### config.mk
export PLATFORM = asap7
export DESIGN_NAME = reg_bank_ula
export DESIGN_NICKNAME = d
export VERILOG_FILES = /design/src/rtl/reg_bank_pkg.sv /design/src/rtl/seq_multiplier.sv /design/src/rtl/reg_bank_ula.sv
export SDC_FILE = /design/constraint.sdc
export NUM_CORES = 1
export LEC_CHECK = 0
export BUFFER_PORTS_ARGS = -buffer_cell BUFx4_ASAP7_75t_R
export CAP_MARGIN = 5
export CORE_UTILIZATION = 30
export CORNER = BC
export DETAILED_ROUTE_END_ITERATION = 7
export PLACE_DENSITY = 0.5
export SLEW_MARGIN = 10
export SYNTH_ARGS = -nofsm -noshare
export SYNTH_HDL_FRONTEND = slang
export SYNTH_SLANG_ARGS = --single-unit
### constraint.sdc
# times in ps, capacitances in fF
create_clock -name clk -period 720 [get_ports clk]
set_input_delay 0 -clock clk [delete_from_list [all_inputs] [get_ports clk]]
set_output_delay 0 -clock clk [all_outputs]
set_load 2 [all_outputs]
### src/rtl/reg_bank_pkg.sv
// reg_bank_pkg: shared types and constants for the register-bank/ULA responder
package reg_bank_pkg;
  localparam int NUM_REGS   = 4;
  localparam int DATA_W     = 16;
  localparam int OUT_W      = 32;
  localparam int MUL_CYCLES = 16;
  typedef enum logic [1:0] {OP_ADD = 2'b00, OP_SUB = 2'b01, OP_MUL = 2'b10, OP_AND = 2'b11} op_e;
  typedef enum logic {IDLE = 1'b0, MUL = 1'b1} state_e;
endpackage

### src/rtl/seq_multiplier.sv
// seq_multiplier: unsigned shift-add multiplier, one partial product per cycle, W cycles per product
module seq_multiplier #(
  parameter int W = 16
) (
  input  logic           clk,
  input  logic           rst,
  input  logic           start,
  input  logic [W-1:0]   a,
  input  logic [W-1:0]   b,
  output logic           done,
  output logic [2*W-1:0] product
);
  localparam int CW = $clog2(W);
  logic [2*W-1:0] mcand_q, mcand_d, acc_q, acc_d, step;
  logic [W-1:0] mplier_q, mplier_d;
  logic [CW-1:0] cnt_q, cnt_d;
  logic run_q, run_d;
  // product is the final step's sum so the caller can register it on the done edge
  always_comb begin
    step     = acc_q + (mplier_q[0] ? mcand_q : '0);
    done     = run_q && cnt_q == CW'(W - 1);
    product  = step;
    run_d    = start ? 1'b1 : done ? 1'b0 : run_q;
    mcand_d  = start ? {W'(0), a} : run_q ? mcand_q << 1 : mcand_q;
    mplier_d = start ? b : run_q ? mplier_q >> 1 : mplier_q;
    acc_d    = start ? '0 : run_q ? step : acc_q;
    cnt_d    = start ? '0 : run_q ? cnt_q + 1'b1 : cnt_q;
  end
  always_ff @(posedge clk) begin
    if (rst) begin
      mcand_q  <= '0;
      mplier_q <= '0;
      acc_q    <= '0;
      cnt_q    <= '0;
      run_q    <= 1'b0;
    end else begin
      mcand_q  <= mcand_d;
      mplier_q <= mplier_d;
      acc_q    <= acc_d;
      cnt_q    <= cnt_d;
      run_q    <= run_d;
    end
  end
endmodule

### src/rtl/reg_bank_ula.sv
// reg_bank_ula: four-entry register file plus ALU responder with registered 32-bit result and valid pulse
module reg_bank_ula
  import reg_bank_pkg::*;
#(
  parameter int DATA_W = 16,
  parameter int OUT_W  = 32
) (
  input  logic              clk,
  input  logic              rst,
  input  logic              valid_reg,
  input  logic [1:0]        addr,
  input  logic [DATA_W-1:0] data_in,
  input  logic              valid_ula,
  input  logic [DATA_W-1:0] A,
  input  logic [1:0]        reg_sel,
  input  logic [1:0]        instru,
  output logic [OUT_W-1:0]  data_out,
  output logic              valid_out,
  output logic              busy
);
  logic [DATA_W-1:0] regs_q [NUM_REGS];
  logic [DATA_W-1:0] regs_d [NUM_REGS];
  state_e state_q, state_d;
  logic [OUT_W-1:0] data_out_q, data_out_d, alu_res;
  logic valid_out_q, valid_out_d, busy_q, busy_d;
  logic [DATA_W-1:0] opnd_r;
  logic [2*DATA_W-1:0] mul_product;
  logic accept, mul_start, mul_done;
  op_e op;
  assign op        = op_e'(instru);
  assign opnd_r    = regs_q[reg_sel];
  assign accept    = valid_ula && state_q == IDLE;
  assign mul_start = accept && op == OP_MUL;
  assign alu_res   = op == OP_ADD ? OUT_W'(A) + OUT_W'(opnd_r) :
                     op == OP_SUB ? OUT_W'(A) - OUT_W'(opnd_r) : OUT_W'(A & opnd_r);
  seq_multiplier #(.W(DATA_W)) u_mul (
    .clk(clk),
    .rst(rst),
    .start(mul_start),
    .a(A),
    .b(opnd_r),
    .done(mul_done),
    .product(mul_product)
  );
  // operand R is read from regs_q, so a same-edge write is seen only by later requests
  always_comb begin
    regs_d = regs_q;
    if (valid_reg) regs_d[addr] = data_in;
    state_d     = state_q == IDLE ? (mul_start ? MUL : IDLE) : (mul_done ? IDLE : MUL);
    valid_out_d = (accept && !mul_start) || (state_q == MUL && mul_done);
    data_out_d  = accept && !mul_start ? alu_res :
                  state_q == MUL && mul_done ? OUT_W'(mul_product) : data_out_q;
    busy_d      = state_d == MUL;
  end
  always_ff @(posedge clk) begin
    if (rst) begin
      regs_q      <= '{default: '0};
      state_q     <= IDLE;
      data_out_q  <= '0;
      valid_out_q <= 1'b0;
      busy_q      <= 1'b0;
    end else begin
      regs_q      <= regs_d;
      state_q     <= state_d;
      data_out_q  <= data_out_d;
      valid_out_q <= valid_out_d;
      busy_q      <= busy_d;
    end
  end
  assign data_out  = data_out_q;
  assign valid_out = valid_out_q;
  assign busy      = busy_q;
endmodule
Yosys cells after proc, flatten, opt, wreduce, memory -nomap -nowiden --
Index checks and enable logic that the tools add are counted.
Cells by class: $add $sub $neg 4, magnitude comparators 3, equal/unequal tests 3, mux-type cells 20, bitwise logic cells 4, reductions and logical operators 13
Operator list (number):
- $mux 32 | 5
- $mux 16 | 7
- $bwmux 64 | 1
- $add 32x32->32 | 1
- $bmux 16 s2 | 1
- $demux 16 s2 | 1
- $add 16x16->17 | 1
- $sub 16x16->17 | 1
- $and 16x16->16 | 1
- $ge 3x3->1 const B | 2
- $logic_and 1x1->1 | 6
- $not 2->3 | 2
- $reduce_bool 2->1 | 3
- $mux 1 | 5
- $add 4x1->4 const B | 1
- $eq 4x4->1 const B | 1
- $lt 3x1->1 const B | 1
- $eq 2x1->1 const B | 1
- $eq 2x2->1 const B | 1
- $logic_not 2->1 | 1
- $reduce_or 2->1 | 1
- $logic_not 1->1 | 1
- $logic_or 1x1->1 | 1
- $not 1->1 | 1
Storage, ports and cells: bits in registers 183, input bits 42

Longest topological paths before layout --
Gate-level depths: netlist of run 1.
depth after elaboration 8, mapped depth 18, depth with buffers taken out 15

Cells and area by module --
Synthesis of run 1 repeated with hierarchy kept, for this count alone.
Unflattened totals: cell total of the unflattened synthesis 1828, area, all modules 220.289 µm²
By module, submodules not included:
- seq_multiplier | instances 1, cells each 939, area each 112.951 µm², sequential area each 24.786 µm²
- reg_bank_ula | instances 1, cells each 889, area each 107.338 µm², sequential area each 28.577 µm²

Least setup slack after synthesis of run 1 --
Ideal clock, no wire load.
path kind register to register, from register u_mul.mplier_q[0], to register data_out_q[18], in the netlist data_out[18], setup time 10.1 ps, arrival 427.8 ps, required time 709.9 ps, setup slack 282.1 ps, cell stages (with the launch flop) 18, period minus slack after synthesis 437.9 ps, cell sequence DFFHQNx1 BUFx2 BUFx2 BUFx2 BUFx2 BUFx2 OR2x2 FAx1 INVx1 OR3x1 AO32x1 AND3x1 AO221x1 AO21x1 AO21x1 OA211x2 AO21x1 OA211x2
On the way: longest elaborated chain between the ends 4
RTL lines:
- start: declaration | line seq_multiplier.sv:15 | logic [W-1:0] mplier_q, mplier_d;
- start signal: assignment | line seq_multiplier.sv:38 | mplier_q <= mplier_d;
- $mux 32 | line seq_multiplier.sv:20 | step = acc_q + (mplier_q[0] ? mcand_q : '0);
- $add 32x32->32 | line seq_multiplier.sv:20
- $mux 32 | line reg_bank_ula.sv:52 | state_q == MUL && mul_done ? OUT_W'(mul_product) : data_out_q;
- $mux 32 | line reg_bank_ula.sv:51 | data_out_d = accept && !mul_start ? alu_res :
- end signal: assignment | line reg_bank_ula.sv:65 | data_out_q <= data_out_d;
- end: declaration | line reg_bank_ula.sv:24 | logic [OUT_W-1:0] data_out_q, data_out_d, alu_res;
Every way passes these cells. The select of a mux whose other input is x is not followed. A chain may end at the register's enable or synchronous reset.

Worst setup path in the final report of run 1 --
from register u_mul.run_q, to register data_out_q[29], in the netlist data_out[29]
On the way: longest elaborated chain between the ends 3
RTL lines:
- start: declaration | line seq_multiplier.sv:17 | logic run_q, run_d;
- start signal: assignment | line seq_multiplier.sv:41 | run_q <= run_d;
- $logic_and 1x1->1 | line seq_multiplier.sv:21 | done = run_q && cnt_q == CW'(W - 1);
- $logic_and 1x1->1 | line reg_bank_ula.sv:52
- $reduce_bool 2->1 (no source line)
Every way passes these cells.

==> impl_metrics.ini, run 1 <==
[cts]
clock_path_buffers = 2
clock_latency_ps = 65
numCtsBuffers = 17
cts_root_buf = BUFx8
cts-htree-levels = 4
cts_sinks = 183
cts_setup_buffers = 0
cts_tree = done
path_clk_slew_ps = 12

[logic_synthesis]
yosys_warnings = 1
yosys.area.top_type = DFFHQNx1
synth.most_common_cell = NAND2x1
synth_fa_ha_area_frac = 0.0273
synthXorXnorAreaFrac = 0.0601
synthesis.area_um2 = 205
ys.flop_type = DFFHQNx1
synth_fp_nets = 1782
synth_top_area_share = 0.260
ys_types = 41
synth_simple_gate_area_frac = 0.271
ys_seq_area_frac = 0.260
netlist_top_cells_count = 195 x NAND2x1, 183 x DFFHQNx1, 176 x OA211x2
synth_compound_area_frac = 0.299
async_reset_ff_frac = 0
synth_comb_area_leader = compound AO/OA/AOI/OAI gates
synth_area_leaders = DFFHQNx1 26%, OA211x2 10%, NAND2x1 8.3%, AO21x1 5.6%, AND2x2 5.5%
syn_avg_cell_area_um2 = 0.118
postSynthCellCount = 1737
ys_ff_latch = 183

[detailed_routing]
vias = 16000
initialDrtViolationCount = 378
vias_per_cell = 7.65
drc_errors = 0
dr.pass1.iters = 4
wl_per_cell_um = 2.58
routed_wl_um = 5410
antenna_left = 0

[floorplan]
die_area_um2 = 793
rows = 96
fp.dieW_um = 28.2
design.core.area_um2 = 677
die_h_um = 28.2
num_io_pins = 76
start_util = 0.303

[critical_path]
crit_chain = OR3x1, OR2x2, OR3x1, AND2x2, NOR2x1, AND2x2, AOI221x1, OR2x2, OA211x2
cp_slowest_stage_delay_ps = 83
critPathCaptureType = flip-flop
critPathSlowestCell = DFFHQNx2
arrival_ps = 503
start_kind = flip-flop
crit_fanout = 33
crit_type = reg2reg
required_ps = 779

[placed_design]
dp_cells = 1932
dpl.hpwl_um = 3910
place.gp.congestion = 0.557
numPortBuffers = 75

[flow_run]
drv_cap = 0

[sta]
max_freq_ghz = 2.26
slew_violations = 0
rsz0062_at_grt = false
setup_viol = 0
tightest_slew_ps = 222
tns_ps = 0
timing.slew.headroom = 0.307
min_period_ps = 443
finalClockSkew_ps = 7.08
finalHoldViolCount = 0
period_share = 0.616

[outcome]
status = finished, final reports clean

[pwr]
peakVddDrop_mv = 2.46
p_leak_uw = 0.156
p_per_area_nw_per_um2 = 5210
p_total_uw = 1190

[final_layout]
n_antenna_cell = 0
fin_nets = 1888
fillers = 3279
instances_no_fill = 2097
drive_above_1_share = 0.443
area_growth_pct = 11.5

[hold_path]
min_path_type = in2reg

[grt]
grt_pass1_wl_um = 8080
grt_max_degree = 101
first_global_vias = 14200
grt-ovfl-total = 0
grt_usage = 0.0816
[power by group]
part / switching [uW] / internal, uW
registers: 23.6 / 413
logic: 140 / 145
clock network: 181 / 293
total: 344 / 850
[flip-flops by register name, summed over array words and instances (netlist names)]
signal and flops:
data_out 32, regs_q 64, state_q 1, u_mul.acc_q 32, u_mul.cnt_q 4, u_mul.mcand_q 32, u_mul.mplier_q 16, u_mul.run_q 1
valid_out 1
[layout make-up]
type / instances / area (um2) / share of cell area
multi-input cells: 1262 / 135 / 0.590
flip-flops and latches: 183 / 53.4 / 0.233
repair buffers: 214 / 17.9 / 0.0783
inverters: 165 / 7.28 / 0.0318
clock buffers: 25 / 7.14 / 0.0312
well taps: 241 / 7.03 / 0.0307
clock inverters: 7 / 1.21 / 0.00528
[cells by family after synthesis]
logic type / after synthesis
AOI/OAI and AO/OA: 528
xor gates and xnor gates: 77
adders and majority gates: 41
buffers and inverters: 292
DFF: 183
and+or+nand+nor: 616
[per-layer routing]
metal  wire [um]  share of wire  track usage  vias up
M7             0              0            0        -
M6             0              0            0        0
M5            72          0.013       0.0140        0
M4           350          0.065       0.0196       66
M3          2610           0.48        0.162      674
M2          2380           0.44        0.200     9082
M1             -              -            -     6216
[what timing repair did]
| item | in CTS | in global routing |
|---|---|---|
| resized for setup | 0 | 0 |
| hold buffers | 133 | 0 |
| endpoints found under the hold margin | 92 | 0 |
[placed cells by master, fill, tap and decap left out, drive strengths merged, types with 39 or more instances in the layout]
cell type	netlist	final
OA21	70	70
AO21	131	131
OA211	176	176
BUF	127	239
OAI21	39	39
NOR2	75	75
OR3	61	61
XNOR2	63	63
INV	165	170
AND3	56	56
AND2	128	128
DFFHQN	183	183
OR2	52	52
NAND2	195	195
[worst paths after layout]
path | startpoint | to | slack [ps] | depth (start not counted)
worst min register to register | data_out[7]$_SDFFE_PP0P_ | data_out[7]$_SDFFE_PP0P_ | 44 | 2
worst max register to register | u_mul.run_q$_SDFFE_PP0P_ | data_out[29]$_SDFFE_PP0P_ | 277 | 9
worst max-delay path | u_mul.run_q$_SDFFE_PP0P_ | data_out[29]$_SDFFE_PP0P_ | 277 | 9
worst min-delay path | instru[0] | data_out[13]$_SDFFE_PP0P_ | 3 | 5
[worst max-delay path: cells and delay by family, from the launching register on]
family          cells  cell delay, ps
simple gates        7             230
compound gates      2             108
flops               1              83
[through the flow]
step	setup slack, ps	instance area [um2]	hold WS (ps)	util
after global routing	262	229	2.27	0.338
after CTS	283	229	0.175	0.338
after detailed placement	277	211	21.0	0.312
after floorplan	282	205	-3.68	-
after global placement	281	211	21.1	0.312
final	277	229	3.10	0.338
(Power assumes the default switching activity.)
==> inputs of run 2 (changes only) <==
--- a/config.mk
+++ b/config.mk
@@ -10,7 +10,7 @@
 export CORE_UTILIZATION = 30
 export CORNER = BC
 export DETAILED_ROUTE_END_ITERATION = 7
-export PLACE_DENSITY = 0.5
+export PLACE_DENSITY = 0.52
 export SLEW_MARGIN = 10
 export SYNTH_ARGS = -nofsm -noshare
 export SYNTH_HDL_FRONTEND = slang
==> constraint.sdc (replaced) <==
# times in ps, capacitances in fF
create_clock -name clk -period 374 [get_ports clk]
set_input_delay 0 -clock clk [delete_from_list [all_inputs] [get_ports clk]]
set_output_delay 0 -clock clk [all_outputs]
set_load 2 [all_outputs]
==> run 2 against run 1 <==
Net effect:
- the flow now finishes with violations (negative setup slack)
- register-to-register slack lost 280 ps
- cell count increased by 0.72%
- global-route usage shrank 0.29 points
- highest routed layer unchanged
- sequential share of layout area shrank 0.16 points
- count of clock-buffer cells in the layout shrank 6
- critical endpoint is now u_mul.acc_q[25]$_SDFFE_PP0P_
- fmax grew 17%
==> impl_metrics.ini, run 2 (synthesis results as in run 1) <==
[sta]
timing.slew.headroom = 0.338
max_freq_ghz = 2.65
setup_slack_ps = -3.53
min_period_ps = 378
setup_viol = 3
finalHoldViolCount = 0
finalClockSkew_ps = 8.32
rsz0062_at_grt = false
tns_ps = -5.21
period_share = 1.01
tightest_slew_ps = 212
slew_violations = 0

[floorplan]
num_io_pins = 76
die_area_um2 = 793
die_h_um = 28.2
design.core.area_um2 = 677
rows = 96
start_util = 0.303
fp.dieW_um = 28.2

[pwr]
p_leak_uw = 0.157
peakVddDrop_mv = 4.96
p_per_area_nw_per_um2 = 9780
p_total_uw = 2250

[cts]
path_clk_slew_ps = 12
cts_root_buf = BUFx8
numCtsBuffers = 17
clock_latency_ps = 66
cts_resized = 0
clock_path_buffers = 2
cts_tree = done
cts-htree-levels = 4
cts_sinks = 183

[grt]
grt_usage = 0.0787
grt_pass1_wl_um = 7870
grt_max_degree = 90
grt-ovfl-total = 0
first_global_vias = 14200

[detailed_routing]
antenna_left = 0
routed_wl_um = 5200
drc_errors = 0
dr_wl_m4_um = 323
wl_per_cell_um = 2.46
wl_m2_um = 2220
dr.pass1.iters = 4
vias_per_cell = 7.48
initialDrtViolationCount = 370
wl_m3_um = 2580
vias = 15800

[flow_run]
drv_cap = 0

[final_layout]
n_antenna_cell = 0
largest_register_ffs = 64
area_growth_pct = 12.3
drive_above_1_share = 0.448
final_cell_mix = 195 x NAND2x1, 181 x DFFHQNx1, 176 x OA211x2, 162 x INVx1, 133 x BUFx2
final_common_cell = NAND2x1
instances_no_fill = 2112
top_register = regs_q
fillers = 3262
post-route-util = 0.340
fin_nets = 1903

[placed_design]
dp_cells = 1947
place.gp.congestion = 0.593
numPortBuffers = 75
dpl.hpwl_um = 3790
place_ws_ps = 24.7

[critical_path]
start_kind = flip-flop
rrSetupSlack_ps = -4
critPathCaptureType = flip-flop
crit_fanout = 47
arrival_ps = 429
required_ps = 425
crit_type = reg2reg

[hold_path]
min_path_type = in2reg

[outcome]
violations = negative setup slack
status = complete, but fails checks
[run 2: final timing paths]
| check | startpoint | end | depth (start not counted) |
|---|---|---|---|
| worst max-delay path | u_mul.mplier_q[0]$_SDFFE_PP0P_ | u_mul.acc_q[25]$_SDFFE_PP0P_ | 12 |
| worst min-delay path | A[8] | u_mul.mcand_q[8]$_SDFFE_PP0P_ | 5 |
| worst max register to register | u_mul.mplier_q[0]$_SDFFE_PP0P_ | u_mul.acc_q[25]$_SDFFE_PP0P_ | 12 |
| worst min register to register | data_out[27]$_SDFFE_PP0P_ | data_out[27]$_SDFFE_PP0P_ | 1 |
[run 2: repair_timing]
item	4_1_cts	5_1_grt
hold endpoints to repair	91	0
setup buffers	0	0
hold buffers	133	0
endpoints found under the setup margin	0	0
[run 2: routing by layer]
metal  share of wire  GRT usage
M2              0.43      0.187
M3              0.50      0.161
M4             0.062     0.0176
M5             0.014     0.0157
M6                 0          0
M7                 0          0
[run 2: final cells by class]
cell class	count	area [um2]	share of cell area
flip-flops and latches	183	53.4	0.232
inverters	165	7.28	0.0315
repair buffers	229	19.5	0.0845
multi-input cells	1262	135	0.586
clock buffers	19	5.98	0.0259
well taps	241	7.03	0.0305
clock inverters	13	2.35	0.0102
[run 2: report_power, final]
part / leakage [uW] / total [uW] / internal, uW / switching (uW)
Combinational: 0.120 / 556 / 281 / 274
Sequential: 0.0300 / 832 / 794 / 37.6
Clock: 0.00731 / 868 / 494 / 373
Total: 0.157 / 2250 / 1570 / 685
[run 2: worst max-delay path, cell delays in order, from the launching register on]
cell and delay [ps]:
DFFHQNx2 48, BUFx6f 22, BUFx3 46, NOR2x1 13, XNOR2x2 31, AND2x2 20
AND3x1 15, OA21x2 15, AO221x1 23, OR2x2 22, AO21x1 27, NAND3x1 19
AND4x1 24
[run 2: stage by stage]
stage                     hold WS [ps]  cell area, um2
after floorplan                  -3.68             206
after global placement            22.8             213
after detailed placement          23.0             213
after CTS                        0.370             231
after global routing              3.17             231
final                             3.68             231
==> inputs of run 3 (changes only) <==
--- a/config.mk
+++ b/config.mk
@@ -5,8 +5,10 @@
 export SDC_FILE = /design/constraint.sdc
 export NUM_CORES = 1
 export LEC_CHECK = 0
+export ABC_AREA = 0
 export BUFFER_PORTS_ARGS = -buffer_cell BUFx4_ASAP7_75t_R
 export CAP_MARGIN = 5
+export CORE_ASPECT_RATIO = 1.75
 export CORE_UTILIZATION = 30
 export CORNER = BC
 export DETAILED_ROUTE_END_ITERATION = 7
==> run 3 against run 2 <==
Net effect:
- critical path type unchanged
- the flow still finishes with violations (negative setup slack)
- combinational power grew 0.7%
- sequential power hardly changed
- final area grew 0.41%
- count of clock-buffer cells in the layout grew 8
- worst hold slack better by 1.0 ps
- flip-flop and latch count did not move
- fmax decreased by 1.1%
- worst setup slack worse by 4.4 ps
- power is 2.8% higher
- utilization increased by 0.22 points
- wire length up 5.7%
- non-clock buffer count is 7 higher
==> impl_metrics.ini, run 3 (synthesis results as in run 1) <==
[detailed_routing]
drc_errors = 0
antenna_left = 0
vias = 15800
vias_per_cell = 7.42
routed_wl_um = 5490
dr.pass1.iters = 4
wl_per_cell_um = 2.58
initialDrtViolationCount = 311

[pwr]
p_per_area_nw_per_um2 = 10000
p_leak_uw = 0.158
peakVddDrop_mv = 4.73

[grt]
grt_max_degree = 90
grt_usage = 0.0823
first_global_vias = 14700
grt-ovfl-total = 0
grt_pass1_wl_um = 8220

[critical_path]
arrival_ps = 435
cp-startpoint = u_mul.mplier_q[0]$_SDFFE_PP0P_
r2r-end = data_out[27]$_SDFFE_PP0P_
start_kind = flip-flop
crit_type = reg2reg
rrSetupSlack_ps = -8
r2r_start = u_mul.mplier_q[0]$_SDFFE_PP0P_
critPathCaptureType = flip-flop
required_ps = 427
crit_fanout = 59
reg2reg_depth = 12

[outcome]
violations = negative setup slack
status = complete, but fails checks

[final_layout]
post-route-util = 0.343
regArea_um2 = 53.4
area_growth_pct = 12.7
n_antenna_cell = 0
largest_register_ffs = 64
final_cell_mix = 195 x NAND2x1, 181 x DFFHQNx1, 176 x OA211x2, 162 x INVx1, 139 x BUFx2
multiInputGateArea_um2 = 135
drive_above_1_share = 0.450
final_common_cell = NAND2x1
fin_nets = 1910
top_register = regs_q
fillers = 3244

[sta]
min_period_ps = 382
holdWs_ps = 4.69
setup_viol = 5
period_share = 1.02
setup_slack_ps = -7.89
finalClockSkew_ps = 7.71
max_freq_ghz = 2.62
rsz0062_at_grt = false
timing.slew.headroom = 0.294
slew_violations = 0
finalHoldViolCount = 0
tightest_slew_ps = 226

[placed_design]
dpl.hpwl_um = 4170
place.gp.congestion = 0.591
place_ws_ps = 28.4
numPortBuffers = 75

[floorplan]
die_area_um2 = 798
die_h_um = 36.6
rows = 127
start_util = 0.304
num_io_pins = 76
design.core.area_um2 = 676
fp.dieW_um = 21.8

[cts]
cts-htree-levels = 4
path_clk_slew_ps = 12
cts_resized = 0
cts_root_buf = BUFx8
cts_setup_buffers = 0
clock_path_buffers = 2
cts_tree = done
numCtsBuffers = 17
clock_latency_ps = 65
cts_sinks = 183

[hold_path]
min_path_type = in2reg
min_delay_path_depth = 5
whs_endpoint = u_mul.mcand_q[9]$_SDFFE_PP0P_
hold_start = A[9]

[flow_run]
drv_cap = 0
## run 3: cell types whose count changed in the layout (fill, tap and decap cells not counted), sizes merged
cell     change
BUF         +15
INV          -5
CKINVDC      -3
## run 3: timing repair
action | 4_1_cts | 5_1_grt
hold buffers | 136 | 0
setup endpoints to repair | 0 | 0
hold endpoints to repair | 93 | 0
## run 3: power by group
part,switching [uW],internal [uW]
logic,276,284
registers,38.1,795
clock network,331,595
## run 3: per-stage QoR
stage	instance area [um2]	instances	setup TNS [ps]	power [uW]
after floorplan	206	1737	-16.4	1290
after global placement	213	1964	0	1380
after detailed placement	213	1964	0	1380
after CTS	232	2132	0	2330
after global routing	232	2132	0	2380
final	232	2132	-18.7	2320
## run 3: final cells by class
| class | instances | share of cell area |
|---|---|---|
| flip-flops and latches | 183 | 0.231 |
| repair buffers | 236 | 0.0866 |
| clock inverters | 5 | 0.00290 |
| multi-input cells | 1262 | 0.584 |
| well taps | 254 | 0.0320 |
| inverters | 165 | 0.0314 |
| clock buffers | 27 | 0.0331 |
## run 3: worst max-delay path, stage by stage (launching register included)
cell and delay (ps):
DFFHQNx2 48, BUFx6f 25, OR2x2 42, XOR2x2 31, AND2x2 21, AND3x1 23
OA21x2 18, AO221x1 20, OA211x2 24, NOR3x1 14, OR3x1 25, AOI221x1 12
BUFx2 15
## run 3: layer usage
layer	GRT usage	up-vias	wire length, um
M1	-	6260	-
M2	0.156	8955	1910
M3	0.205	537	3260
M4	0.0102	67	217
M5	0.0194	0	111
M6	0	0	0
M7	0	-	0
## run 3: worst max path at each step
stage,depth (start not counted),endpoint
floorplan,17,data_out[18]$_SDFFE_PP0P_
global placement,11,data_out[29]$_SDFFE_PP0P_
detailed placement,11,data_out[25]$_SDFFE_PP0P_
CTS,12,data_out[27]$_SDFFE_PP0P_
global route,12,data_out[27]$_SDFFE_PP0P_
finish,12,data_out[27]$_SDFFE_PP0P_
